The PDK used here is IHP SG13G2 with a modified .lib file: the timing, capacitance and power values were changed, while the .lef, .gds and wire RC files are unchanged. All results below are for the modified .lib, and differ from what the original PDK gives.

**src/rtl/iter_div_pkg.sv**
```systemverilog
// -----------------------------------------------------------------------------
// iter_div_pkg
// Shared definitions for the iterative restoring divider:
//   - state_e      : controller states (IDLE / RUN / DONE)
//   - clog2()      : ceiling log2, used to size the step counter
//   - DEF_WIDTH_N  : default numerator / quotient width
//   - DEF_WIDTH_D  : default denominator / remainder width
// No ports (package).
// -----------------------------------------------------------------------------
package iter_div_pkg;

   localparam int DEF_WIDTH_N = 8;
   localparam int DEF_WIDTH_D = 8;

   typedef enum logic [1:0] {
      IDLE = 2'd0,
      RUN  = 2'd1,
      DONE = 2'd2
   } state_e;

   // Smallest r with 2**r >= value; returns 1 for value <= 2 so that a
   // counter sized from it never collapses to zero bits.
   function automatic int clog2(input int value);
      int r;
      r = 1;
      for (int i = 1; i < 32; i++) begin
         if ((1 << r) < value) r = r + 1;
      end
      return r;
   endfunction

endpackage

```
**src/rtl/iter_divide_seq_step.sv**
```systemverilog
// -----------------------------------------------------------------------------
// iter_div_step
// One restoring-division iteration (pure combinational).
// Ports:
//   prem_i  [width_d:0]   partial remainder from the previous iteration
//   bit_i                 next numerator bit (MSB first)
//   denom_i [width_d-1:0] divisor magnitude
//   prem_o  [width_d:0]   partial remainder after this iteration
//   qbit_o                quotient bit produced by this iteration
// -----------------------------------------------------------------------------
module iter_div_step #(
   parameter int width_d = 8
) (
   input  logic [width_d:0]   prem_i,
   input  logic               bit_i,
   input  logic [width_d-1:0] denom_i,
   output logic [width_d:0]   prem_o,
   output logic               qbit_o
);

   logic [width_d+1:0] shifted;
   logic [width_d:0]   diff;

   // The compare uses the full shifted value so a zero divisor (where the
   // partial remainder is allowed to fill all width_d+1 bits) still yields
   // a quotient bit of 1 on every step.
   assign shifted = {prem_i, bit_i};
   assign diff    = shifted[width_d:0] - {1'b0, denom_i};
   assign qbit_o  = (shifted >= {2'b00, denom_i});
   assign prem_o  = qbit_o ? diff : shifted[width_d:0];

endmodule

```
**src/rtl/iter_divide_seq.sv**
```systemverilog
// -----------------------------------------------------------------------------
// iter_divide_seq
// Sequential restoring divider, one quotient bit per enabled clock, with a
// start/done handshake. Results hold until the next completed operation.
// Optional macro ITER_DIV_SIGNED_EN adds two's-complement (truncating)
// division selected per operation by signed_op.
// Ports:
//   clock0       in   sole clock, rising edge
//   sclr         in   synchronous active-high reset (wins over ena0)
//   ena0         in   clock enable; low freezes all state
//   start        in   request, accepted in IDLE with ena0=1
//   numer        in   dividend  [width_n-1:0]
//   denom        in   divisor   [width_d-1:0]
//   signed_op    in   signed request (used only with ITER_DIV_SIGNED_EN)
//   busy         out  accepted start through done cycle inclusive
//   done         out  one-cycle completion pulse
//   quotient     out  [width_n-1:0]
//   remain       out  [width_d-1:0]
//   div_by_zero  out  divisor was zero
// -----------------------------------------------------------------------------
module iter_divide_seq
   import iter_div_pkg::*;
#(
   parameter int width_n = DEF_WIDTH_N,
   parameter int width_d = DEF_WIDTH_D
) (
   input  logic               clock0,
   input  logic               sclr,
   input  logic               ena0,
   input  logic               start,
   input  logic [width_n-1:0] numer,
   input  logic [width_d-1:0] denom,
   input  logic               signed_op,
   output logic               busy,
   output logic               done,
   output logic [width_n-1:0] quotient,
   output logic [width_d-1:0] remain,
   output logic               div_by_zero
);

   localparam int CNT_W = clog2(width_n + 1);

   state_e             state_q, state_d;
   logic [CNT_W-1:0]   cnt_q, cnt_d;
   logic [width_n-1:0] num_q, num_d;
   logic [width_n-1:0] acc_q, acc_d;
   logic [width_d-1:0] den_q, den_d;
   logic [width_d:0]   prem_q, prem_d;
   logic               zden_q, zden_d;
   logic [width_n-1:0] quo_q, quo_d;
   logic [width_d-1:0] rem_q, rem_d;
   logic               dbz_q, dbz_d;

   logic [width_d:0]   prem_nxt;
   logic               qbit;

   // Operand magnitudes on the way in and corrected results on the way out.
   logic [width_n-1:0] num_mag;
   logic [width_d-1:0] den_mag;
   logic [width_n-1:0] q_fin;
   logic [width_d-1:0] r_fin;

`ifdef ITER_DIV_SIGNED_EN
   logic negq_q, negq_d;
   logic negr_q, negr_d;
   logic sgn_num, sgn_den;

   assign sgn_num = signed_op & numer[width_n-1];
   assign sgn_den = signed_op & denom[width_d-1];
   assign num_mag = sgn_num ? (~numer + 1'b1) : numer;
   assign den_mag = sgn_den ? (~denom + 1'b1) : denom;
   // Truncating division: quotient negative when signs differ, remainder
   // follows the dividend. The most negative dividend over -1 wraps.
   assign q_fin   = negq_q ? (~acc_q + 1'b1) : acc_q;
   assign r_fin   = negr_q ? (~prem_q[width_d-1:0] + 1'b1) : prem_q[width_d-1:0];
`else
   logic signed_op_unused;

   assign signed_op_unused = signed_op;
   assign num_mag = numer;
   assign den_mag = denom;
   assign q_fin   = acc_q;
   assign r_fin   = prem_q[width_d-1:0];
`endif

   iter_div_step #(
      .width_d (width_d)
   ) u_step (
      .prem_i  (prem_q),
      .bit_i   (num_q[width_n-1]),
      .denom_i (den_q),
      .prem_o  (prem_nxt),
      .qbit_o  (qbit)
   );

   always_comb begin
      state_d = state_q;
      cnt_d   = cnt_q;
      num_d   = num_q;
      acc_d   = acc_q;
      den_d   = den_q;
      prem_d  = prem_q;
      zden_d  = zden_q;
      quo_d   = quo_q;
      rem_d   = rem_q;
      dbz_d   = dbz_q;
`ifdef ITER_DIV_SIGNED_EN
      negq_d  = negq_q;
      negr_d  = negr_q;
`endif
      case (state_q)
         IDLE: begin
            if (start) begin
               num_d   = num_mag;
               den_d   = den_mag;
               acc_d   = '0;
               prem_d  = '0;
               cnt_d   = CNT_W'(width_n);
               zden_d  = (denom == '0);
`ifdef ITER_DIV_SIGNED_EN
               negq_d  = sgn_num ^ sgn_den;
               negr_d  = sgn_num;
`endif
               state_d = RUN;
            end
         end
         RUN: begin
            if (cnt_q != '0) begin
               prem_d = prem_nxt;
               acc_d  = {acc_q[width_n-2:0], qbit};
               num_d  = {num_q[width_n-2:0], 1'b0};
               cnt_d  = cnt_q - CNT_W'(1);
            end else begin
               // All bits retired: the closing RUN cycle applies the sign
               // correction and publishes the result for the DONE cycle.
               quo_d   = q_fin;
               rem_d   = r_fin;
               dbz_d   = zden_q;
               state_d = DONE;
            end
         end
         DONE: begin
            state_d = IDLE;
         end
         default: begin
            state_d = IDLE;
         end
      endcase
   end

   // Control and published results: cleared by sclr, frozen by ena0.
   always_ff @(posedge clock0) begin
      if (sclr) begin
         state_q <= IDLE;
         cnt_q   <= '0;
         quo_q   <= '0;
         rem_q   <= '0;
         dbz_q   <= 1'b0;
      end else if (ena0) begin
         state_q <= state_d;
         cnt_q   <= cnt_d;
         quo_q   <= quo_d;
         rem_q   <= rem_d;
         dbz_q   <= dbz_d;
      end
   end

   // Working datapath: always reloaded on an accepted start, so no reset.
   always_ff @(posedge clock0) begin
      if (ena0) begin
         num_q  <= num_d;
         acc_q  <= acc_d;
         den_q  <= den_d;
         prem_q <= prem_d;
         zden_q <= zden_d;
`ifdef ITER_DIV_SIGNED_EN
         negq_q <= negq_d;
         negr_q <= negr_d;
`endif
      end
   end

   assign busy        = (state_q != IDLE);
   assign done        = (state_q == DONE);
   assign quotient    = quo_q;
   assign remain      = rem_q;
   assign div_by_zero = dbz_q;

endmodule

```
**config.mk**
```make
export PLATFORM = ihp-sg13g2
export DESIGN_NAME = iter_divide_seq
export DESIGN_NICKNAME = d
export VERILOG_FILES = /design/src/rtl/iter_div_pkg.sv /design/src/rtl/iter_divide_seq_step.sv /design/src/rtl/iter_divide_seq.sv
export SDC_FILE = /design/constraint.sdc
export NUM_CORES = 1
export LEC_CHECK = 0
export BUFFER_PORTS_ARGS = -buffer_cell sg13g2_buf_2
export CAP_MARGIN = 20
export CORE_MARGIN = 22
export CORE_UTILIZATION = 45
export CTS_BUF_LIST = sg13g2_buf_8
export DETAILED_ROUTE_END_ITERATION = 12
export LIB_FILES = /design/modified/sg13g2_stdcell_typ_1p20V_25C.lib
export PLACE_DENSITY = 0.66
export RECOVER_POWER = 25
export SKIP_LAST_GASP = 1
export SLEW_MARGIN = 20
export SYNTH_ARGS = -nofsm -noshare
export SYNTH_HDL_FRONTEND = slang
export SYNTH_SLANG_ARGS = --single-unit
```
**constraint.sdc**
```tcl
create_clock -name clock0 -period 2.4 [get_ports clock0]
set_input_delay 0.6 -clock clock0 [delete_from_list [all_inputs] [get_ports clock0]]
set_output_delay 0.6 -clock clock0 [all_outputs]
set_load 0.01 [all_outputs]
```
**ihp-sg13g2_excerpts/config.mk**
```make
# From ihp-sg13g2/config.mk (excerpt)
# The design's config.mk overrides what is set with ?=.
export DONT_USE_CELLS += \
sg13g2_lgcp_1 \
sg13g2_sighold \
sg13g2_slgcp_1 \
sg13g2_dfrbp_2
export IO_PLACER_V ?= Metal2
export IO_PLACER_H ?= Metal3
export CORE_MARGIN ?= 17.5
export PLACE_DENSITY ?= 0.65
export MIN_ROUTING_LAYER    ?= Metal2
export MAX_ROUTING_LAYER    ?= Metal5
```
**ihp-sg13g2_excerpts/tech.lef**
```lef
# From ihp-sg13g2/lef/sg13g2_tech.lef (excerpt)
LAYER Metal1
  TYPE ROUTING ;
  DIRECTION HORIZONTAL ;
  PITCH 0.42 ;
  WIDTH 0.16 ;
END Metal1
LAYER Metal2
  TYPE ROUTING ;
  DIRECTION VERTICAL ;
  PITCH 0.48 ;
  WIDTH 0.20 ;
END Metal2
LAYER Metal3
  TYPE ROUTING ;
  DIRECTION HORIZONTAL ;
  PITCH 0.42 ;
  WIDTH 0.20 ;
END Metal3
LAYER Metal4
  TYPE ROUTING ;
  DIRECTION VERTICAL ;
  PITCH 0.48 ;
  WIDTH 0.20 ;
END Metal4
LAYER Metal5
  TYPE ROUTING ;
  DIRECTION HORIZONTAL ;
  PITCH 0.42 ;
  WIDTH 0.20 ;
END Metal5
# From ihp-sg13g2/lef/sg13g2_stdcell.lef (excerpt)
SITE CoreSite
  CLASS CORE ;
  SIZE 0.48 BY 3.78 ;
END CoreSite
```
**ihp-sg13g2_excerpts/setRC.tcl**
```tcl
# From ihp-sg13g2/setRC.tcl (excerpt)
# kohm/um and pF/um, for estimates until the routed wires are extracted.
set_layer_rc -layer Metal2 -resistance 2.53519E-03 -capacitance 1.69121E-04
set_layer_rc -layer Metal3 -resistance 1.54329E-03 -capacitance 1.82832E-04
set_layer_rc -layer Metal4 -resistance 6.31424E-04 -capacitance 1.66454E-04
set_layer_rc -layer Metal5 -resistance 6.84051E-04 -capacitance 8.57431E-05
set_wire_rc -signal -resistance 2.07259E-03 -capacitance 1.73072E-04
set_wire_rc -clock -resistance 2.48603E-03 -capacitance 1.44812E-04
```
**ihp-sg13g2_excerpts/modified/cells.lib**
```liberty
/* modified .lib (not the original values) */
/* An excerpt, not the whole library; the values are the modified ones that the flow read. It holds,
   for a selection of cell families, the type with the most total area after synthesis of run 1.
   Some cells of the worst setup path after layout of run 1 are included. Delay tables are given for
   some arcs of that path, cut to the rows and columns near its slews and loads. Further tables are
   examples, with their first few index points only. Everything else is left out. */
/* /design/modified/sg13g2_stdcell_typ_1p20V_25C.lib (modified) */
library (sg13g2_stdcell_typ_1p20V_25C) {
  delay_model : table_lookup;
  capacitive_load_unit (1,pf);
  leakage_power_unit : "1pW";
  time_unit : "1ns";
  voltage_unit : "1V";
  input_threshold_pct_fall : 50;
  input_threshold_pct_rise : 50;
  nom_voltage : 1.2;
  output_threshold_pct_fall : 50;
  output_threshold_pct_rise : 50;
  slew_lower_threshold_pct_fall : 20;
  slew_lower_threshold_pct_rise : 20;
  slew_upper_threshold_pct_fall : 80;
  slew_upper_threshold_pct_rise : 80;
  power_lut_template (POWER_7x7ds1) {
    variable_1 : input_transition_time;
    variable_2 : total_output_net_capacitance;
  }
  lu_table_template (TIMING_DELAY_7x7ds1) {
    variable_1 : input_net_transition;
    variable_2 : total_output_net_capacitance;
  }
  power_lut_template (passive_POWER_7x1ds1) {
    variable_1 : input_transition_time;
  }
  cell (sg13g2_a21oi_1) {
    area : 9.072;
    cell_leakage_power : 152.254;
    pin (Y) {
      direction : "output";
      function : "!((A1*A2)+B1)";
      timing () {
        related_pin : "A1";
        timing_sense : negative_unate;
        timing_type : combinational;
        cell_rise (TIMING_DELAY_7x7ds1) {
          index_1 ("0.0186, 0.0966");
          index_2 ("0.001, 0.0234");
          values ( \
            "0.0450338, 0.171555", \
            "0.0697419, 0.202716" \
          );
        }
      }
      internal_power () {
        related_pin : "B1";
        rise_power (POWER_7x7ds1) {
          index_1 ("0.0186, 0.0966");
          index_2 ("0.001, 0.0234");
          values ( \
            "0.00121263, 0.00145457", \
            "0.00118049, 0.00132001" \
          );
        }
      }
    }
    pin (A1) {
      direction : "input";
      capacitance : 0.0029235;
    }
    pin (A2) {
      direction : "input";
      capacitance : 0.00295801;
    }
    pin (B1) {
      direction : "input";
      capacitance : 0.00279194;
    }
  }
  cell (sg13g2_and2_1) {
    area : 9.072;
    cell_leakage_power : 312.375;
    pin (X) {
      direction : "output";
      function : "(A*B)";
    }
    pin (A) {
      direction : "input";
      capacitance : 0.00203405;
    }
    pin (B) {
      direction : "input";
      capacitance : 0.0020289;
    }
  }
  cell (sg13g2_and3_1) {
    area : 12.7008;
    pin (X) {
      direction : "output";
      function : "(A*B*C)";
      timing () {
        related_pin : "C";
        timing_sense : positive_unate;
        timing_type : combinational;
        cell_fall (TIMING_DELAY_7x7ds1) {
          index_1 ("0.0186, 0.0966, 0.174");
          index_2 ("0.0234, 0.039");
          values ( \
            "0.167428, 0.213749", \
            "0.21877, 0.26527", \
            "0.254727, 0.301334" \
          );
        }
      }
    }
    pin (A) {
      direction : "input";
      capacitance : 0.00202858;
    }
    pin (B) {
      direction : "input";
      capacitance : 0.00201153;
    }
    pin (C) {
      direction : "input";
      capacitance : 0.00201798;
    }
  }
  cell (sg13g2_buf_1) {
    area : 7.2576;
    cell_leakage_power : 142.309;
    pin (X) {
      direction : "output";
      function : "A";
      timing () {
        related_pin : "A";
        timing_sense : positive_unate;
        timing_type : combinational;
        cell_rise (TIMING_DELAY_7x7ds1) {
          index_1 ("0.0966, 0.174");
          index_2 ("0.0234, 0.039");
          values ( \
            "0.168628, 0.217949", \
            "0.19298, 0.242208" \
          );
        }
      }
    }
    pin (A) {
      direction : "input";
      capacitance : 0.00215022;
    }
  }
  cell (sg13g2_dfrbpq_1) {
    area : 48.9888;
    cell_leakage_power : 740.248;
    pin (Q) {
      direction : "output";
      function : "IQ";
      timing () {
        related_pin : "CLK";
        timing_sense : non_unate;
        timing_type : rising_edge;
        cell_fall (TIMING_DELAY_7x7ds1) {
          index_1 ("0.0186, 0.0966, 0.174");
          index_2 ("0.001, 0.0234");
          values ( \
            "0.185142, 0.250942", \
            "0.230273, 0.296224", \
            "0.260612, 0.326528" \
          );
        }
      }
    }
    pin (CLK) {
      direction : "input";
      capacitance : 0.00268659;
      internal_power () {
        rise_power (passive_POWER_7x1ds1) {
          index_1 ("0.0186, 0.0966");
          values ( \
            "0.00905838, 0.00874161" \
          );
        }
      }
    }
    pin (D) {
      direction : "input";
      capacitance : 0.00137703;
    }
    pin (RESET_B) {
      direction : "input";
      capacitance : 0.00493406;
    }
    ff (IQ,IQN) {
      clear : "RESET_B'";
      clocked_on : "CLK";
      next_state : "D";
    }
  }
  cell (sg13g2_inv_1) {
    area : 5.4432;
    cell_leakage_power : 114.666;
    pin (Y) {
      direction : "output";
      function : "!(A)";
      timing () {
        related_pin : "A";
        timing_sense : negative_unate;
        timing_type : combinational;
        cell_rise (TIMING_DELAY_7x7ds1) {
          index_1 ("0.0186, 0.0966");
          index_2 ("0.001, 0.0234, 0.039");
          values ( \
            "0.0217986, 0.0899907, 0.135825", \
            "0.0422234, 0.135022, 0.182683" \
          );
        }
      }
    }
    pin (A) {
      direction : "input";
      capacitance : 0.00295347;
    }
  }
  cell (sg13g2_mux2_1) {
    area : 18.144;
    cell_leakage_power : 500.068;
    pin (X) {
      direction : "output";
      function : "(!S*A0)+(S*A1)";
      timing () {
        related_pin : "A0";
        timing_sense : positive_unate;
        timing_type : combinational;
        cell_rise (TIMING_DELAY_7x7ds1) {
          index_1 ("0.0186, 0.0966, 0.174");
          index_2 ("0.001, 0.0234, 0.039");
          values ( \
            "0.0762072, 0.144328, 0.187146", \
            "0.110464, 0.178905, 0.221816", \
            "0.133775, 0.203078, 0.246127" \
          );
        }
      }
    }
    pin (A0) {
      direction : "input";
      capacitance : 0.00305861;
    }
    pin (A1) {
      direction : "input";
      capacitance : 0.00317307;
    }
    pin (S) {
      direction : "input";
      capacitance : 0.00555534;
    }
  }
  cell (sg13g2_nand2_1) {
    area : 7.2576;
    cell_leakage_power : 104.807;
    pin (Y) {
      direction : "output";
      function : "!(A*B)";
      internal_power () {
        related_pin : "B";
        rise_power (POWER_7x7ds1) {
          index_1 ("0.0186, 0.0966, 0.174");
          index_2 ("0.001, 0.0234");
          values ( \
            "0.00118925, 0.0012792", \
            "0.00109625, 0.00119621", \
            "0.00116717, 0.00115861" \
          );
        }
      }
    }
    pin (A) {
      direction : "input";
      capacitance : 0.00282821;
    }
    pin (B) {
      direction : "input";
      capacitance : 0.00291856;
    }
  }
  cell (sg13g2_nand3_1) {
    area : 9.072;
    pin (Y) {
      direction : "output";
      function : "!(A*B*C)";
      timing () {
        related_pin : "B";
        timing_sense : negative_unate;
        timing_type : combinational;
        cell_fall (TIMING_DELAY_7x7ds1) {
          index_1 ("0.0186, 0.0966");
          index_2 ("0.001, 0.0234");
          values ( \
            "0.0581131, 0.205621", \
            "0.086438, 0.243141" \
          );
        }
      }
    }
    pin (A) {
      direction : "input";
      capacitance : 0.00282217;
    }
    pin (B) {
      direction : "input";
      capacitance : 0.0029493;
    }
    pin (C) {
      direction : "input";
      capacitance : 0.00291959;
    }
  }
  cell (sg13g2_nand3b_1) {
    area : 12.7008;
    pin (Y) {
      direction : "output";
      function : "!(!A_N*B*C)";
      timing () {
        related_pin : "A_N";
        timing_sense : positive_unate;
        timing_type : combinational;
        cell_fall (TIMING_DELAY_7x7ds1) {
          index_1 ("0.0186, 0.0966, 0.174");
          index_2 ("0.001, 0.0234");
          values ( \
            "0.0830014, 0.233322", \
            "0.117403, 0.267744", \
            "0.138574, 0.288996" \
          );
        }
      }
    }
    pin (A_N) {
      direction : "input";
      capacitance : 0.00217811;
    }
    pin (B) {
      direction : "input";
      capacitance : 0.00291363;
    }
    pin (C) {
      direction : "input";
      capacitance : 0.00293004;
    }
  }
  cell (sg13g2_nor2b_1) {
    area : 9.072;
    cell_leakage_power : 283.962;
    pin (Y) {
      direction : "output";
      function : "!(A+!B_N)";
    }
    pin (A) {
      direction : "input";
      capacitance : 0.00306965;
    }
    pin (B_N) {
      direction : "input";
      capacitance : 0.00237923;
    }
  }
  cell (sg13g2_nor3_2) {
    area : 16.3296;
    pin (Y) {
      direction : "output";
      function : "!(A+B+C)";
      timing () {
        related_pin : "B";
        timing_sense : negative_unate;
        timing_type : combinational;
        cell_fall (TIMING_DELAY_7x7ds1) {
          index_1 ("0.174, 0.3294");
          index_2 ("0.001, 0.0468, 0.078");
          values ( \
            "0.0912494, 0.216673, 0.274577", \
            "0.118179, 0.28913, 0.362727" \
          );
        }
      }
    }
    pin (A) {
      direction : "input";
      capacitance : 0.00604767;
    }
    pin (B) {
      direction : "input";
      capacitance : 0.00603939;
    }
    pin (C) {
      direction : "input";
      capacitance : 0.00585044;
    }
  }
  cell (sg13g2_o21ai_1) {
    area : 9.072;
    cell_leakage_power : 211.489;
    pin (Y) {
      direction : "output";
      function : "!((A1+A2)*B1)";
      timing () {
        related_pin : "A1";
        timing_sense : negative_unate;
        timing_type : combinational;
        cell_rise (TIMING_DELAY_7x7ds1) {
          index_1 ("0.0186, 0.0966");
          index_2 ("0.001, 0.0234, 0.039");
          values ( \
            "0.10561, 0.353331, 0.522955", \
            "0.15065, 0.404531, 0.574602" \
          );
        }
      }
    }
    pin (A1) {
      direction : "input";
      capacitance : 0.00380985;
    }
    pin (A2) {
      direction : "input";
      capacitance : 0.00377488;
    }
    pin (B1) {
      direction : "input";
      capacitance : 0.00362688;
    }
  }
  cell (sg13g2_or4_1) {
    area : 14.5152;
    cell_leakage_power : 163.824;
    pin (X) {
      direction : "output";
      function : "(A+B+C+D)";
      timing () {
        related_pin : "C";
        timing_sense : positive_unate;
        timing_type : combinational;
        cell_rise (TIMING_DELAY_7x7ds1) {
          index_1 ("0.0966, 0.174, 0.3294");
          index_2 ("0.001, 0.0234");
          values ( \
            "0.144904, 0.240404", \
            "0.181824, 0.279121", \
            "0.234969, 0.336367" \
          );
        }
      }
    }
    pin (A) {
      direction : "input";
      capacitance : 0.00261373;
    }
    pin (B) {
      direction : "input";
      capacitance : 0.00252212;
    }
    pin (C) {
      direction : "input";
      capacitance : 0.00248903;
    }
    pin (D) {
      direction : "input";
      capacitance : 0.00240611;
    }
  }
  cell (sg13g2_tiehi) {
    area : 7.2576;
    cell_leakage_power : 138.197;
    pin (L_HI) {
      direction : "output";
      function : "1";
    }
  }
  cell (sg13g2_xnor2_1) {
    area : 14.5152;
    cell_leakage_power : 255.145;
    pin (Y) {
      direction : "output";
      function : "!(A^B)";
      timing () {
        related_pin : "A";
        timing_sense : non_unate;
        timing_type : combinational;
        cell_rise (TIMING_DELAY_7x7ds1) {
          index_1 ("0.0186, 0.0966, 0.174");
          index_2 ("0.001, 0.0234, 0.039");
          values ( \
            "0.08377, 0.287079, 0.425574", \
            "0.126184, 0.336618, 0.475674", \
            "0.152533, 0.379405, 0.519662" \
          );
        }
      }
    }
    pin (A) {
      direction : "input";
      capacitance : 0.00500339;
    }
    pin (B) {
      direction : "input";
      capacitance : 0.0045286;
    }
  }
}
```
The following results are with the modified .lib, not the original.
Yosys cells after proc, flatten, opt, wreduce, memory -nomap -nowiden --
Cells that the tools add are included.
Storage, ports and cells: bits in registers 57, input bits 21, output and inout bits 19, word-level logic and storage cells 44
Cells by class: $add $sub $neg 2, order comparisons 1, equality and inequality tests 5, muxes and demuxes 16, bitwise operators 1, reduce and logical (&&, ||, !) cells 9
Operator list (count):
- two-way mux 8 bit | 4
- one-hot mux 8 bit (2 select lines) | 2
- two-way mux 9 bit | 3
- one-hot mux 9 bit (2 select lines) | 1
- >= comparator 10 x 8 -> 1 bit | 1
- AND reduction 3 bit | 3
- subtractor 9 x 8 -> 9 bit | 1
- logical NOT 8 bit | 1
- two-way mux 4 bit | 2
- one-hot mux 4 bit (2 select lines) | 1
- != test 2 bit, second input constant | 3
- two-way mux 2 bit | 2
- one-hot mux 2 bit (2 select lines) | 1
- AND reduction 4 bit | 1
- nonzero test 2 bit | 2
- nonzero test 4 bit | 1
- subtractor 4 x 1 -> 4 bit, second input constant | 1
- equality test 2 x 1 -> 1 bit, second input constant | 1
- equality test 2 bit, second input constant | 1
- logical NOT 2 bit | 1
- NOT 1 bit | 1

Depth between registers and ports, before layout --
Gate-level depths: netlist of run 1.
depth after elaboration 4, mapped depth 9, mapped depth without buffers 7

Modules after synthesis --
A second synthesis of run 1 with hierarchy kept.
Second synthesis, totals: cell total of the unflattened synthesis 349, area total of the unflattened synthesis 5505.8 um^2
By module, submodules not included:
- iter_divide_seq | times used 1, cells each 258, area an instance 4589.6 um^2, sequential area each 2792.4 um^2
- iter_div_step | times used 1, cells each 91, area an instance 916.1 um^2, sequential area each 0.0 um^2

Worst setup path after synthesis of run 1 --
No wires, ideal clock.
path type register to register, start point reg prem_q[1], end point reg prem_q[0], library setup time 0.155 ns, arrival 1.610 ns, required time 2.245 ns, setup slack 0.635 ns, cell stages (with the launch flop) 10, buffers on the path 2, clock period less this slack 1.765 ns, cell sequence dfrbpq_1 > nand2b_2 > and3_1 > buf_4 > nor3_2 > nor3_2 > nor4_2 > buf_8 > or4_1 > nand3_1
On the way: cells in the longest elaborated chain, start to end 4
Ends and longest elaborated chain:
- from (decl) | RTL line iter_divide_seq.sv:48 | logic [width_d:0] prem_q, prem_d;
- from (signal assigned) | RTL line iter_divide_seq.sv:174 | prem_q <= prem_d;
- >= comparator 10 x 8 -> 1 bit | RTL line iter_divide_seq_step.sv:29 | assign qbit_o = (shifted >= {2'b00, denom_i});
- two-way mux 9 bit | RTL line iter_divide_seq_step.sv:30 | assign prem_o = qbit_o ? diff : shifted[width_d:0];
- two-way mux 9 bit | RTL line iter_divide_seq.sv:128 | if (cnt_q != '0) begin
- one-hot mux 9 bit (2 select lines) | RTL line iter_divide_seq.sv:111 | case (state_q)
Every way passes these cells. The select of a mux whose other input is x is not followed. A chain may end at the register's enable or synchronous reset.

Worst setup path after layout of run 1 --
start point reg num_q[7], end point reg prem_q[1]
On the way: cells in the longest elaborated chain, start to end 4, elaborated cells between the ends (all ways) 5, classes of those cells add/sub: 1; order compare: 1; mux: 3
Ends and longest elaborated chain:
- from (decl) | RTL line iter_divide_seq.sv:45 | logic [width_n-1:0] num_q, num_d;
- from (signal assigned) | RTL line iter_divide_seq.sv:171 | num_q <= num_d;
- subtractor 9 x 8 -> 9 bit or >= comparator 10 x 8 -> 1 bit (tied branches) | RTL line iter_divide_seq_step.sv:28, iter_divide_seq_step.sv:29
- two-way mux 9 bit * | RTL line iter_divide_seq_step.sv:30
- two-way mux 9 bit * | RTL line iter_divide_seq.sv:128
- one-hot mux 9 bit (2 select lines) * | RTL line iter_divide_seq.sv:111
Mark *: on every way between the ends. The rest lies on a longest branch, timed or not. The select of a mux whose other input is x is not followed.

Use of the excerpt's cells after synthesis of run 1 --
Cells by type:
- dfrbpq_1 | count 57, area 2792.4 um^2
- nand2_1 | count 66, area 479.0 um^2
- a21oi_1 | count 37, area 335.7 um^2
- o21ai_1 | count 30, area 272.2 um^2
- nor2b_1 | count 17, area 154.2 um^2
- or4_1 | count 7, area 101.6 um^2
- nand3_1 | count 11, area 99.8 um^2
- buf_1 | count 13, area 94.3 um^2
- inv_1 | count 17, area 92.5 um^2
- and2_1 | count 7, area 63.5 um^2
- and3_1 | count 5, area 63.5 um^2
- xnor2_1 | count 4, area 58.1 um^2
- mux2_1 | count 3, area 54.4 um^2
- nor3_2 | count 2, area 32.7 um^2
- nand3b_1 | count 2, area 25.4 um^2
- tiehi | count 1, area 7.3 um^2
- types not in the excerpt (16) | count 72, area 790.7 um^2
- all cells | count 351, area 5517.2 um^2

Cell delays on the worst setup path of the routed design of run 1 --
Extracted parasitics: loads include the wires, and delays are computed at the effective capacitance, not at the whole load.
Start of the path: path type register to register, launch clock arrival 0.2496 ns
Arcs:
- dfrbpq_1 | timing arc CLK to Q, transitions rise to fall, input wire delay 0.0000 ns, input transition 0.0306 ns, fanout 6, load 0.0210 pF, cell delay 0.2508 ns
- nand3b_1 | timing arc A_N to Y, transitions fall to fall, input wire delay 0.0003 ns, input transition 0.0866 ns, fanout 2, load 0.0085 pF, cell delay 0.1633 ns
- and3_1 | timing arc C to X, transitions fall to fall, input wire delay 0.0001 ns, input transition 0.1066 ns, fanout 5, load 0.0237 pF, cell delay 0.2242 ns
- nor3_2 | timing arc B to Y, transitions fall to rise, input wire delay 0.0003 ns, input transition 0.1069 ns, fanout 5, load 0.0304 pF, cell delay 0.3030 ns
- nor3_2 | timing arc B to Y, transitions rise to fall, input wire delay 0.0005 ns, input transition 0.2953 ns, fanout 2, load 0.0117 pF, cell delay 0.1499 ns
- nor4_2 | timing arc C to Y, transitions fall to rise, input wire delay 0.0001 ns, input transition 0.1020 ns, fanout 2, load 0.0069 pF, cell delay 0.2040 ns
- buf_1 | timing arc A to X, transitions rise to rise, input wire delay 0.0001 ns, input transition 0.1658 ns, fanout 8, load 0.0359 pF, cell delay 0.2295 ns
- or4_1 | timing arc C to X, transitions rise to rise, input wire delay 0.0006 ns, input transition 0.1719 ns, fanout 1, load 0.0037 pF, cell delay 0.1924 ns
- nand3_1 | timing arc B to Y, transitions rise to fall, input wire delay 0.0000 ns, input transition 0.0451 ns, fanout 1, load 0.0024 pF, cell delay 0.0770 ns
End of the path: arrival 2.0458 ns, required time 2.4947 ns, setup slack 0.4489 ns

The following results are with the modified .lib, not the original.
==> implementation parameters, run 1 <==
Parameter                              Value

Synth
  Fraction of post-synthesis cell area in the top cell type by area    between 50% and 60%
  Cell taking the most area after synthesis    sg13g2_dfrbpq_1
  Post-synthesis register bit count    57
  Top area cells in the synthesized netlist    sg13g2_dfrbpq_1 51%, sg13g2_nand2_1 8.7%, sg13g2_a21oi_1 6.1%
  Top_reg_cell synth    sg13g2_dfrbpq_1
  Most numerous cell types in the synthesized netlist    66 x sg13g2_nand2_1, 57 x sg13g2_dfrbpq_1, 37 x sg13g2_a21oi_1
  Number of instances in the synthesized netlist    ~350
  Netlist area before placement    ~5500 sq um
  Distinct cell type count after synthesis    32
  Yosys warns    1
  Syn avg cell area    approximately 16 sq um
  Cell with the most instances after synthesis    sg13g2_nand2_1
  Fraction of the yosys area taken by sequential cells    50.61%

Critical path
  Sort of element at the end of the critical path    register
  Peak per-stage delay on the critical path    300 ps
  Critical path's most frequent cell    sg13g2_nor3_2
  Sort of element at the start of the critical path    register
  CP Buf/Inv Count    1
  Worst-path fanout max    8
  Worst path top cell family by delay    simple AND/OR/NAND/NOR gates
  Master of the slowest instance on the critical path    sg13g2_nor3_2
  Arrival time worst endpoint    between 2000 and 2500 ps
  Worst path required time    around 2500 ps
  Category of the critical setup timing path    register to register
  Worst-path cell chain    nand3b_1 > and3_1 > nor3_2 > nor3_2 > nor4_2 > buf_1 > or4_1 > nand3_1

Global routing
  Number of global-route vias before repair    roughly 2.6k
  Most crowded layer after global routing    Metal2
  Grt Metal4 use    0.09634%
  Overflow after GRT    0
  Metal3 Track Usage GR    between 8 and 9%
  Global-route wire length before repair    15,880 microns
  Number of antenna violations at the first check in global routing    0
  GR Metal2 Demand/Resource    15.61%
  Overall global routing resource usage    just under 6%
  Largest net degree at the start of global routing    17

Place
  Routability congestion estimate    0.4904
  Port Buf Inserts    38
  Number of cells after detailed placement    449
  Worst Setup Slack post-DPL    466.4 ps
  Standard cell area after detailed placement    about 6200 sq um
  Detail Placement HPWL    roughly 7400 microns

Timing
  Final critical delay including setup and external delays    between 1500 and 2000 ps
  Slew at the pin closest to its max-slew limit    between 300 and 400 ps
  Number of max-fanout violations in the final report    1
  Fmax    just over 500 MHz
  Final-layout setup total negative slack    0 ps
  Hold violation count in the final report    0
  Final-report max-slew violation count    0
  Unrepaired setup endpoints after global routing    no
  Worst clock skew on the final layout    6.365 ps
  Setup WS post-layout    roughly 450 ps
  Ratio of final minimum period to clock period    between 80 and 90%
  Count of final setup violators    0
  Slew HR    roughly 85%

Hold path
  Worst hold-check path type    register to register

Cells and area
  Synthesis-to-finish area growth    20.39%
  Final instance count without filler cells    473
  Multi-input combinational cell area    between 2000 and 2500 sq um
  Fraction of final layout cells sized beyond drive strength 1    9.091%
  Number of fill cells in the layout    between 700 and 800
  N_diodes    0
  Nets    slightly below 500
  Design Area, Final    about 6600 sq um
  Sequential Area    roughly 2800 sq um

CTS
  Post-cts hold buffer count    0
  Max Root-Sink Buffers    2
  Clk Tree Root Cell    sg13g2_buf_8
  Clk Latency, worst-skew pair    between 200 and 300 ps
  CTS tree    built
  Cts bufs inserted    17
  Post-CTS setup repair buffer count    0
  Count of instances resized after the clock tree is built    0
  Number of sinks on the clock net    57
  Number of H-tree branching levels    4
  Clock transition time at the flip-flop clock pins of the worst setup and hold paths    roughly 30 ps

Routing
  Antenna Violating Nets Remaining    0
  Final WL    between 9000 and 10,000 microns
  Average via count per standard cell    5.507
  Number of design-rule violations left by the first detailed-router iteration    160
  DRC    0
  Total via count in the routed design    2,605
  Routed WL per cell    about 20 microns
  1st-pass router iterations    4

Floorplanning
  Vert. Die Dim    about 150 microns
  Well-Tap Cells    0
  Row count    29
  Boundary pin count    40
  Placeable core area    between 10,000 and 15,000 sq um
  Area enclosed by the die boundary    ~24,000 sq um
  Die X-Extent    154.7 microns
  Effective utilization at floorplan    between 40 and 50%

Power and ir drop
  Leakage    between 0.7 and 0.8 uW
  Power density of the placed cells    between 200 and 300 nW/um^2
  Maximum vdd ir drop    2.216 mV

Status
  Violated checks    max-fanout violations
  Outcome    complete, but fails checks

Run
  Max-capacitance violation count    0
[per-stage QoR]
| step | power (uW) | utilization (%) | hold WS (ps) |
|---|---|---|---|
| floorplan | 1298 | - | 316.2 |
| global placement | 1342 | 51.53 | 328.9 |
| detailed placement | 1350 | 51.53 | 333.1 |
| CTS | 1949 | 55.16 | 342.8 |
| global route | 2030 | 54.89 | 358.0 |
| finish | 1928 | 54.89 | 335.7 |
[logic make-up (layout without fill, tap and decap cells)]
family | Yosys count | after routing | share of synthesized area [%]
AND/OR/NAND/NOR | 165 | 165 | 26.93
flip-flops | 57 | 57 | 50.61
buffers and inverters | 36 | 102 | 5.295
AO/OA/AOI/OAI | 85 | 85 | 14.99
multiplexers | 3 | 3 | 0.9866
other | 1 | 57 | 0.1315
XOR/XNOR | 4 | 4 | 1.052
[per-layer routing]
layer / part of all wire (%) / up-vias / wire, microns
Metal1: - / 1436 / -
Metal2: 56 / 1137 / 5376
Metal3: 42 / 32 / 4051
Metal4: 2.0 / 0 / 192
Metal5: 0 / - / 0
[cells in the final DEF, fill, tap and decap left out]
master / netlist / routed
sg13g2_buf_1: 13 / 41
sg13g2_o21ai_1: 30 / 30
sg13g2_xnor2_1: 4 / 4
sg13g2_nor3_1: 4 / 4
sg13g2_nand2_1: 66 / 66
sg13g2_or2_1: 3 / 3
sg13g2_and4_1: 1 / 1
sg13g2_buf_8: 2 / 17
sg13g2_a22oi_1: 10 / 10
sg13g2_and3_1: 5 / 5
sg13g2_nand4_1: 1 / 1
sg13g2_a21oi_1: 37 / 37
sg13g2_or3_1: 2 / 2
sg13g2_tiehi: 1 / 57
sg13g2_nor4_1: 9 / 9
sg13g2_nor3_2: 2 / 2
sg13g2_mux2_1: 3 / 3
sg13g2_nor2b_1: 17 / 17
sg13g2_and2_1: 7 / 7
sg13g2_nand2_2: 1 / 1
sg13g2_buf_2: 0 / 20
sg13g2_nand2b_2: 2 / 2
sg13g2_a221oi_1: 5 / 5
sg13g2_nand2b_1: 10 / 10
sg13g2_nand3_1: 11 / 11
sg13g2_nor2_1: 14 / 14
sg13g2_nor4_2: 1 / 1
sg13g2_a21o_1: 3 / 3
sg13g2_inv_1: 17 / 24
sg13g2_or4_1: 7 / 7
sg13g2_nand3b_1: 2 / 2
sg13g2_dfrbpq_1: 57 / 57
[worst register-to-register path: stages, from the launching register on]
cell,delay [ps]
sg13g2_dfrbpq_1,250
sg13g2_nand3b_1,160
sg13g2_and3_1,220
sg13g2_nor3_2,300
sg13g2_nor3_2,150
sg13g2_nor4_2,200
sg13g2_buf_1,230
sg13g2_or4_1,190
sg13g2_nand3_1,80
[state kept, by name (all words and copies together) (netlist names)]
signal / count
zden_q: 1
div_by_zero: 1
remain: 8
state_q: 2
prem_q: 9
quotient: 8
acc_q: 8
cnt_q: 4
den_q: 8
num_q: 8
[final cells by class]
| class | instances | area share [%] |
|---|---|---|
| Clock buffer | 17 | 6.037 |
| Sequential cell | 57 | 42.04 |
| Inverter | 17 | 1.393 |
| Timing Repair Buffer | 61 | 7.211 |
| Multi-Input combinational cell | 257 | 36.52 |
| Clock inverter | 7 | 0.5736 |
| Tie cell | 57 | 6.228 |
[worst paths after layout]
| path | startpoint | to | slack (ps) | cells after the start |
|---|---|---|---|---|
| max reg2reg | num_q[7] | prem_q[1] | 450 | 8 |
| min | div_by_zero | div_by_zero | 340 | 2 |
| max | num_q[7] | prem_q[1] | 450 | 8 |
| min reg2reg | div_by_zero | div_by_zero | 340 | 2 |
[power by group]
part | switching (uW) | internal [uW]
combinational | 137 | 61.4
sequential | 31.4 | 1110
clock | 277 | 308
Note: power is estimated with default switching activity, not from simulation.
==> run 2: changes to the inputs <==
ABC_AREA = 1   (was default)
clock period = 1.8 ns   (was 2.4 ns; I/O delays follow)
The following results are with the modified .lib, not the original.
==> run 2 against run 1 <==
Setup slack got worse by 310 ps. Clock skew decreased by 2.1 ps. Area after synthesis decreased by 6.6%. The flow still finishes with violations (max-fanout violations). Non-clock buffer count increased by 3. Hold slack improved by 11 ps. First-iteration DRC count decreased by 50%. Critical endpoint is now prem_q[5].
==> implementation parameters, run 2 <==
Parameter                              Value

Status
  Outcome    complete, but fails checks
  Violated checks    max-fanout violations

Critical path
  Category of the critical setup timing path    register to register
  Reg2reg start    prem_q[0]
  Number of cells on the worst reg-to-reg path    17
  Sort of element at the end of the critical path    register
  Worst reg-to-reg setup slack    140 ps
  Worst-path fanout max    5
  Worst path required time    approximately 1900 ps
  Sort of element at the start of the critical path    register
  Arrival time worst endpoint    roughly 1800 ps
  R2R Path End    prem_q[5]

Floorplanning
  Area enclosed by the die boundary    between 20,000 and 25,000 sq um
  Placeable core area    approximately 11,000 sq um
  Effective utilization at floorplan    between 40 and 50%
  Row count    28
  Boundary pin count    40
  Die X-Extent    about 150 microns
  Vert. Die Dim    151.0 microns
  Well-Tap Cells    0

Power and ir drop
  Leakage    ~0.72 uW
  Power density of the placed cells    408.4 nW/um^2
  Maximum vdd ir drop    a little over 6 mV

Place
  Standard cell area after detailed placement    approximately 6000 sq um
  Detail Placement HPWL    6671 microns
  Port Buf Inserts    38
  Number of cells after detailed placement    between 400 and 500
  Routability congestion estimate    ~0.49

Timing
  Final-report max-slew violation count    0
  Final critical delay including setup and external delays    roughly 1700 ps
  Ratio of final minimum period to clock period    about 90%
  Count of final setup violators    0
  Slew at the pin closest to its max-slew limit    ~300 ps
  Hold violation count in the final report    0
  Fmax    roughly 600 MHz
  Final-layout setup total negative slack    0 ps
  Number of max-fanout violations in the final report    1
  Worst clock skew on the final layout    between 4 and 5 ps
  Worst hold margin    346.7 ps
  Unrepaired setup endpoints after global routing    no
  Slew HR    88.38%

Global routing
  Largest net degree at the start of global routing    17
  Number of global-route vias before repair    roughly 2.3k
  Overall global routing resource usage    approximately 5.4%
  Global-route wire length before repair    around 13,000 microns
  Overflow after GRT    0
  Number of antenna violations at the first check in global routing    0

Routing
  Average via count per standard cell    approximately 4.9
  Antenna Violating Nets Remaining    0
  Number of design-rule violations left by the first detailed-router iteration    80
  Final WL    approximately 8400 microns
  Total via count in the routed design    between 2k and 2.5k
  1st-pass router iterations    4
  DRC    0
  Routed WL per cell    about 18 microns

Synth
  Fraction of the yosys area taken by sequential cells    a little over half
  Most numerous cell types in the synthesized netlist    57 x sg13g2_dfrbpq_1, 53 x sg13g2_nand2_1, 43 x sg13g2_a21oi_1, 43 x sg13g2_inv_1, 39 x sg13g2_o21ai_1
  Top_reg_cell synth    sg13g2_dfrbpq_1
  Top area cells in the synthesized netlist    sg13g2_dfrbpq_1 54%, sg13g2_a21oi_1 7.6%, sg13g2_nand2_1 7.5%
  Cell taking the most area after synthesis    sg13g2_dfrbpq_1
  Cell with the most instances after synthesis    sg13g2_dfrbpq_1
  Distinct cell type count after synthesis    26
  Yosys warns    1
  Number of instances in the synthesized netlist    326
  Post-synthesis register bit count    57
  Fraction of post-synthesis cell area in the top cell type by area    54.19%
  Syn avg cell area    around 16 sq um
  Netlist area before placement    ~5000 sq um

Cells and area
  Design Area, Final    about 6400 sq um
  Most frequent cells in the layout    57 x sg13g2_dfrbpq_1, 57 x sg13g2_tiehi, 53 x sg13g2_nand2_1, 50 x sg13g2_inv_1, 43 x sg13g2_a21oi_1
  Largest register by flop count    prem_q
  Nets    between 400 and 500
  Synthesis-to-finish area growth    24.15%
  Fraction of final layout cells sized beyond drive strength 1    between 10% and 20%
  Final instance count without filler cells    approximately 460
  N_diodes    0
  Number of fill cells in the layout    roughly 640
  Largest register FFs    9

CTS
  Clk Latency, worst-skew pair    between 200 and 300 ps
  Max Root-Sink Buffers    2
  Clk Tree Root Cell    sg13g2_buf_8
  Post-cts hold buffer count    0
  Post-CTS setup repair buffer count    0
  Clock transition time at the flip-flop clock pins of the worst setup and hold paths    ~30 ps
  Cts bufs inserted    17
  Number of H-tree branching levels    4
  CTS tree    built
  Count of instances resized after the clock tree is built    0
  Number of sinks on the clock net    57

Run
  Max-capacitance violation count    0

Hold path
  Worst min-delay path endpoint    quotient[1]
  Start point of the worst min-delay path    acc_q[1]
  Number of stages on the worst hold path    2
  Worst hold-check path type    register to register
[run 2: cell types whose count changed after synthesis, moves of 6 or more]
| cell | change |
|---|---|
| sg13g2_or4_1 | -7 |
| sg13g2_nand2_2 | +9 |
| sg13g2_nand3_1 | -7 |
| sg13g2_nand2_1 | -13 |
| sg13g2_a22oi_1 | -10 |
| sg13g2_o21ai_1 | +9 |
| sg13g2_buf_1 | -7 |
| sg13g2_inv_1 | +26 |
| sg13g2_nor4_1 | -8 |
| sg13g2_and2_1 | -7 |
| sg13g2_a21oi_1 | +6 |
| sg13g2_nor2b_1 | -14 |
[run 2: worst max-delay path by stage]
stage / from / to / slack, ps / depth (start not counted)
floorplan: ena0 / num_q[5] / 220 / 8
global placement: ena0 / num_q[2] / 40 / 9
detailed placement: ena0 / num_q[2] / 40 / 9
CTS: prem_q[1] / acc_q[0] / 120 / 14
global route: prem_q[0] / prem_q[4] / 2 / 17
finish: prem_q[0] / prem_q[5] / 140 / 17
[run 2: where the power goes]
part	total, uW	switching [uW]	internal (uW)
registers	1570	39.6	1530
clock network	770	360	410
logic	274	185	88.7
[run 2: final cells by class]
class	count	area, sq um	area share [%]
sequential	57	2792	43.65
multi-input combinational	209	1952	30.52
timing repair buffer	64	522.5	8.168
tie	57	413.7	6.466
clock buffer	17	401.0	6.268
inverter	48	277.6	4.339
clock inverter	7	38.10	0.5956
[run 2: logic make-up after synthesis]
logic type | Yosys count | synth area share, %
AND/OR/NAND/NOR | 101 | 15.99
AO/OA/AOI/OAI | 93 | 17.25
buffers and inverters | 59 | 7.782
flip-flops | 57 | 54.19
XOR/XNOR | 9 | 2.535
multiplexers | 6 | 2.113
other | 1 | 0.1408
[run 2: critical path: stages (launching register included)]
cell,delay [ps]
sg13g2_dfrbpq_1,240
sg13g2_inv_4,50
sg13g2_nand2_2,60
sg13g2_a21oi_2,90
sg13g2_inv_2,40
sg13g2_nand2_2,30
sg13g2_nand2_2,70
sg13g2_nand2_2,40
sg13g2_nand2_2,70
sg13g2_nand2_2,50
sg13g2_nand2_2,60
sg13g2_nand3_1,70
sg13g2_nand2_2,70
sg13g2_a21oi_2,100
sg13g2_nand2_2,140
sg13g2_buf_2,140
sg13g2_a21oi_1,70
sg13g2_a21o_1,110
[run 2: per-layer routing]
metal	share of wire, %	global-route usage [%]	wire (microns)
Metal4	0.33	0	28
Metal2	54	13.16	4580
Metal3	45	9.015	3810
Metal5	0	0	0
[run 2: through the flow]
step / utilization, % / setup WS (ps) / total power [uW]
5_1_grt: 56.72 / 2.274 / 2748
3_3_place_gp: 52.83 / 42.62 / 1849
3_5_place_dp: 52.83 / 37.67 / 1859
6_report: 56.72 / 142.5 / 2613
4_1_cts: 56.72 / 121.1 / 2643
2_1_floorplan: - / 220.2 / 1780
==> run 3: changes to the inputs <==
==> constraint.sdc (replaced) <==
create_clock -name clock0 -period 1.8 [get_ports clock0]
set_input_delay 0.09 -clock clock0 [delete_from_list [all_inputs] [get_ports clock0]]
set_output_delay 0.09 -clock clock0 [all_outputs]
set_load 0.01 [all_outputs]
The following results are with the modified .lib, not the original.
==> run 3 against run 2 <==
Die area did not move. Sequential share of layout area rose by 0.14 points. First-iteration DRC count rose by 23%. Global-route usage rose by 0.12 points. Wire length rose by 2.6%. Critical path depth fell by 3. Setup slack improved by 8.9 ps. Combinational power barely moved. Design area fell by 0.31%. Largest power group unchanged. Clock power rose by 0.6%. Flip-flop and latch count did not move. Hold slack got worse by 340 ps. The flow still finishes with violations (max-fanout violations).
==> implementation parameters, run 3 (synthesis gave the netlist of run 2 again) <==
Parameter                              Value

Status
  Outcome    complete, but fails checks
  Violated checks    max-fanout violations

Critical path
  Worst reg-to-reg setup slack    150 ps
  Worst-path fanout max    4
  Number of cells on the worst reg-to-reg path    14
  Reg2reg start    prem_q[1]
  Worst path top cell family by delay    simple AND/OR/NAND/NOR gates
  Master of the slowest instance on the critical path    sg13g2_dfrbpq_1
  Critical path's most frequent cell    sg13g2_nand2_2
  Capture point of the critical path    prem_q[4]
  Sort of element at the start of the critical path    register
  Beginning of the critical path    prem_q[1]
  Arrival time worst endpoint    between 1500 and 2000 ps
  Category of the critical setup timing path    register to register
  CP Buf/Inv Count    1
  Peak per-stage delay on the critical path    around 250 ps
  Worst path required time    1910 ps
  R2R Path End    prem_q[4]
  Sort of element at the end of the critical path    register
  Cell depth of the worst setup path    14
  Worst-path cell chain    xnor2_1 > nand2_2 > nand2_2 > nand2_2 > nand2_2 > nand2_2 > nand2_2 > nand3_1 > nand2_2 > a21oi_2 > nand2_2 > buf_1 > a21oi_1 > a21o_1

Timing
  Final critical delay including setup and external delays    1649 ps
  Unrepaired setup endpoints after global routing    yes
  Setup WS post-layout    151.3 ps
  Number of max-fanout violations in the final report    1
  Worst clock skew on the final layout    between 6 and 7 ps
  Hold violation count in the final report    0
  Count of final setup violators    0
  Fmax    606.6 MHz
  Ratio of final minimum period to clock period    approximately nine tenths
  Final-report max-slew violation count    0
  Slew HR    87.61%
  Slew at the pin closest to its max-slew limit    310.6 ps
  Worst hold margin    about 6.6 ps

Global routing
  Largest net degree at the start of global routing    17
  Overflow after GRT    0
  Overall global routing resource usage    between 5 and 6%
  Number of antenna violations at the first check in global routing    0
  Number of global-route vias before repair    between 2k and 2.5k
  Global-route wire length before repair    between 10,000 and 15,000 microns

Cells and area
  Number of fill cells in the layout    650
  Largest register FFs    9
  Final instance count without filler cells    roughly 460
  Largest register by flop count    prem_q
  Fraction of final layout cells sized beyond drive strength 1    13.79%
  Nets    around 470
  N_diodes    0
  Most frequent cells in the layout    57 x sg13g2_dfrbpq_1, 57 x sg13g2_tiehi, 52 x sg13g2_nand2_1, 50 x sg13g2_inv_1, 43 x sg13g2_a21oi_1
  Synthesis-to-finish area growth    23.77%

Routing
  Total via count in the routed design    ~2.2k
  DRC    0
  Final WL    about 8600 microns
  Antenna Violating Nets Remaining    0
  Routed WL per cell    around 19 microns
  1st-pass router iterations    4
  Average via count per standard cell    a little under 5
  Total Metal3 wirelength after detailed routing    between 3000 and 4000 microns
  Metal4 wire length    approximately 79 microns
  Number of design-rule violations left by the first detailed-router iteration    98
  Routed Metal2 length    between 4000 and 5000 microns

CTS
  CTS tree    built
  Clk Tree Root Cell    sg13g2_buf_8
  Max Root-Sink Buffers    2
  Clock transition time at the flip-flop clock pins of the worst setup and hold paths    30 ps
  Cts bufs inserted    17
  Number of H-tree branching levels    4
  Number of sinks on the clock net    57
  Post-cts hold buffer count    0
  Clk Latency, worst-skew pair    approximately 260 ps

Floorplanning
  Area enclosed by the die boundary    between 20,000 and 25,000 sq um
  Row count    28
  Well-Tap Cells    0
  Vert. Die Dim    151.0 microns
  Die X-Extent    151.0 microns
  Placeable core area    11,280 sq um
  Effective utilization at floorplan    a little under half
  Boundary pin count    40

Place
  Routability congestion estimate    0.4907
  Worst Setup Slack post-DPL    approximately 95 ps
  Port Buf Inserts    38
  Number of cells after detailed placement    431
  Detail Placement HPWL    between 6000 and 7000 microns

Power and ir drop
  Power density of the placed cells    between 400 and 500 nW/um^2
  Leakage    just over 0.7 uW
  Maximum vdd ir drop    3.222 mV

Hold path
  Worst hold-check path type    primary input to register

Run
  Max-capacitance violation count    0
## run 3: cell types whose count changed in the layout (fill, tap and decap cells not counted)
cell / delta
sg13g2_nor2b_1: -1
sg13g2_nor2b_2: +1
sg13g2_nand2_1: -1
sg13g2_buf_1: +2
sg13g2_nand2_2: +1
sg13g2_buf_2: -3
sg13g2_buf_4: -1
## run 3: per-stage QoR
stage	TNS, ps	power, uW	utilization [%]	area, sq um
6_report	0	2616	56.55	6378
3_5_place_dp	0	1858	52.73	5948
4_1_cts	0	2644	56.63	6387
2_1_floorplan	0	1780	-	5559
5_1_grt	-8.139	2742	56.55	6378
3_3_place_gp	0	1850	52.73	5948
## run 3: layout make-up
class                      count  area [sq um]  area share, %
tie                           57         413.7          6.486
inverter                      48         277.6          4.353
sequential                    57          2792          43.78
clock buffer                  17         401.0          6.287
clock inverter                 7         38.10         0.5974
timing repair buffer          62         495.3          7.767
multi-input combinational    209          1960          30.73
## run 3: metal layers
metal | track usage, % | share of wire, % | vias up
Metal5 | 0 | 0 | -
Metal4 | 0 | 0.91 | 0
Metal3 | 9.204 | 45 | 15
Metal2 | 13.48 | 54 | 917
Metal1 | - | - | 1296
## run 3: worst min-delay path by stage
stage / from / to / slack (ps) / depth (start not counted)
after detailed placement: sclr / cnt_q[1] / 270 / 2
after global placement: sclr / cnt_q[3] / 270 / 2
after floorplan: sclr / cnt_q[1] / 150 / 1
after CTS: sclr / cnt_q[1] / 1 / 2
final: sclr / cnt_q[1] / 7 / 2
after global routing: sclr / cnt_q[1] / 2 / 2
## run 3: timing repair
| action | in CTS | in global routing |
|---|---|---|
| resized for setup | 0 | 2 |
| setup buffers | 0 | 2 |
| endpoints found under the setup margin | 0 | 16 |
## run 3: where the power goes
group	total, uW	internal (uW)	switching (uW)
Sequential	1570	1530	40.1
Clock	775	410	364
Combinational	273	88.0	185
## run 3: worst register-to-register path, delay by kind of cell (launching register included)
kind	cells	stage delay (ps)
compound gates	3	270
buf+inv	1	140
simple gates	9	620
flops	1	250
xor+xnor	1	230
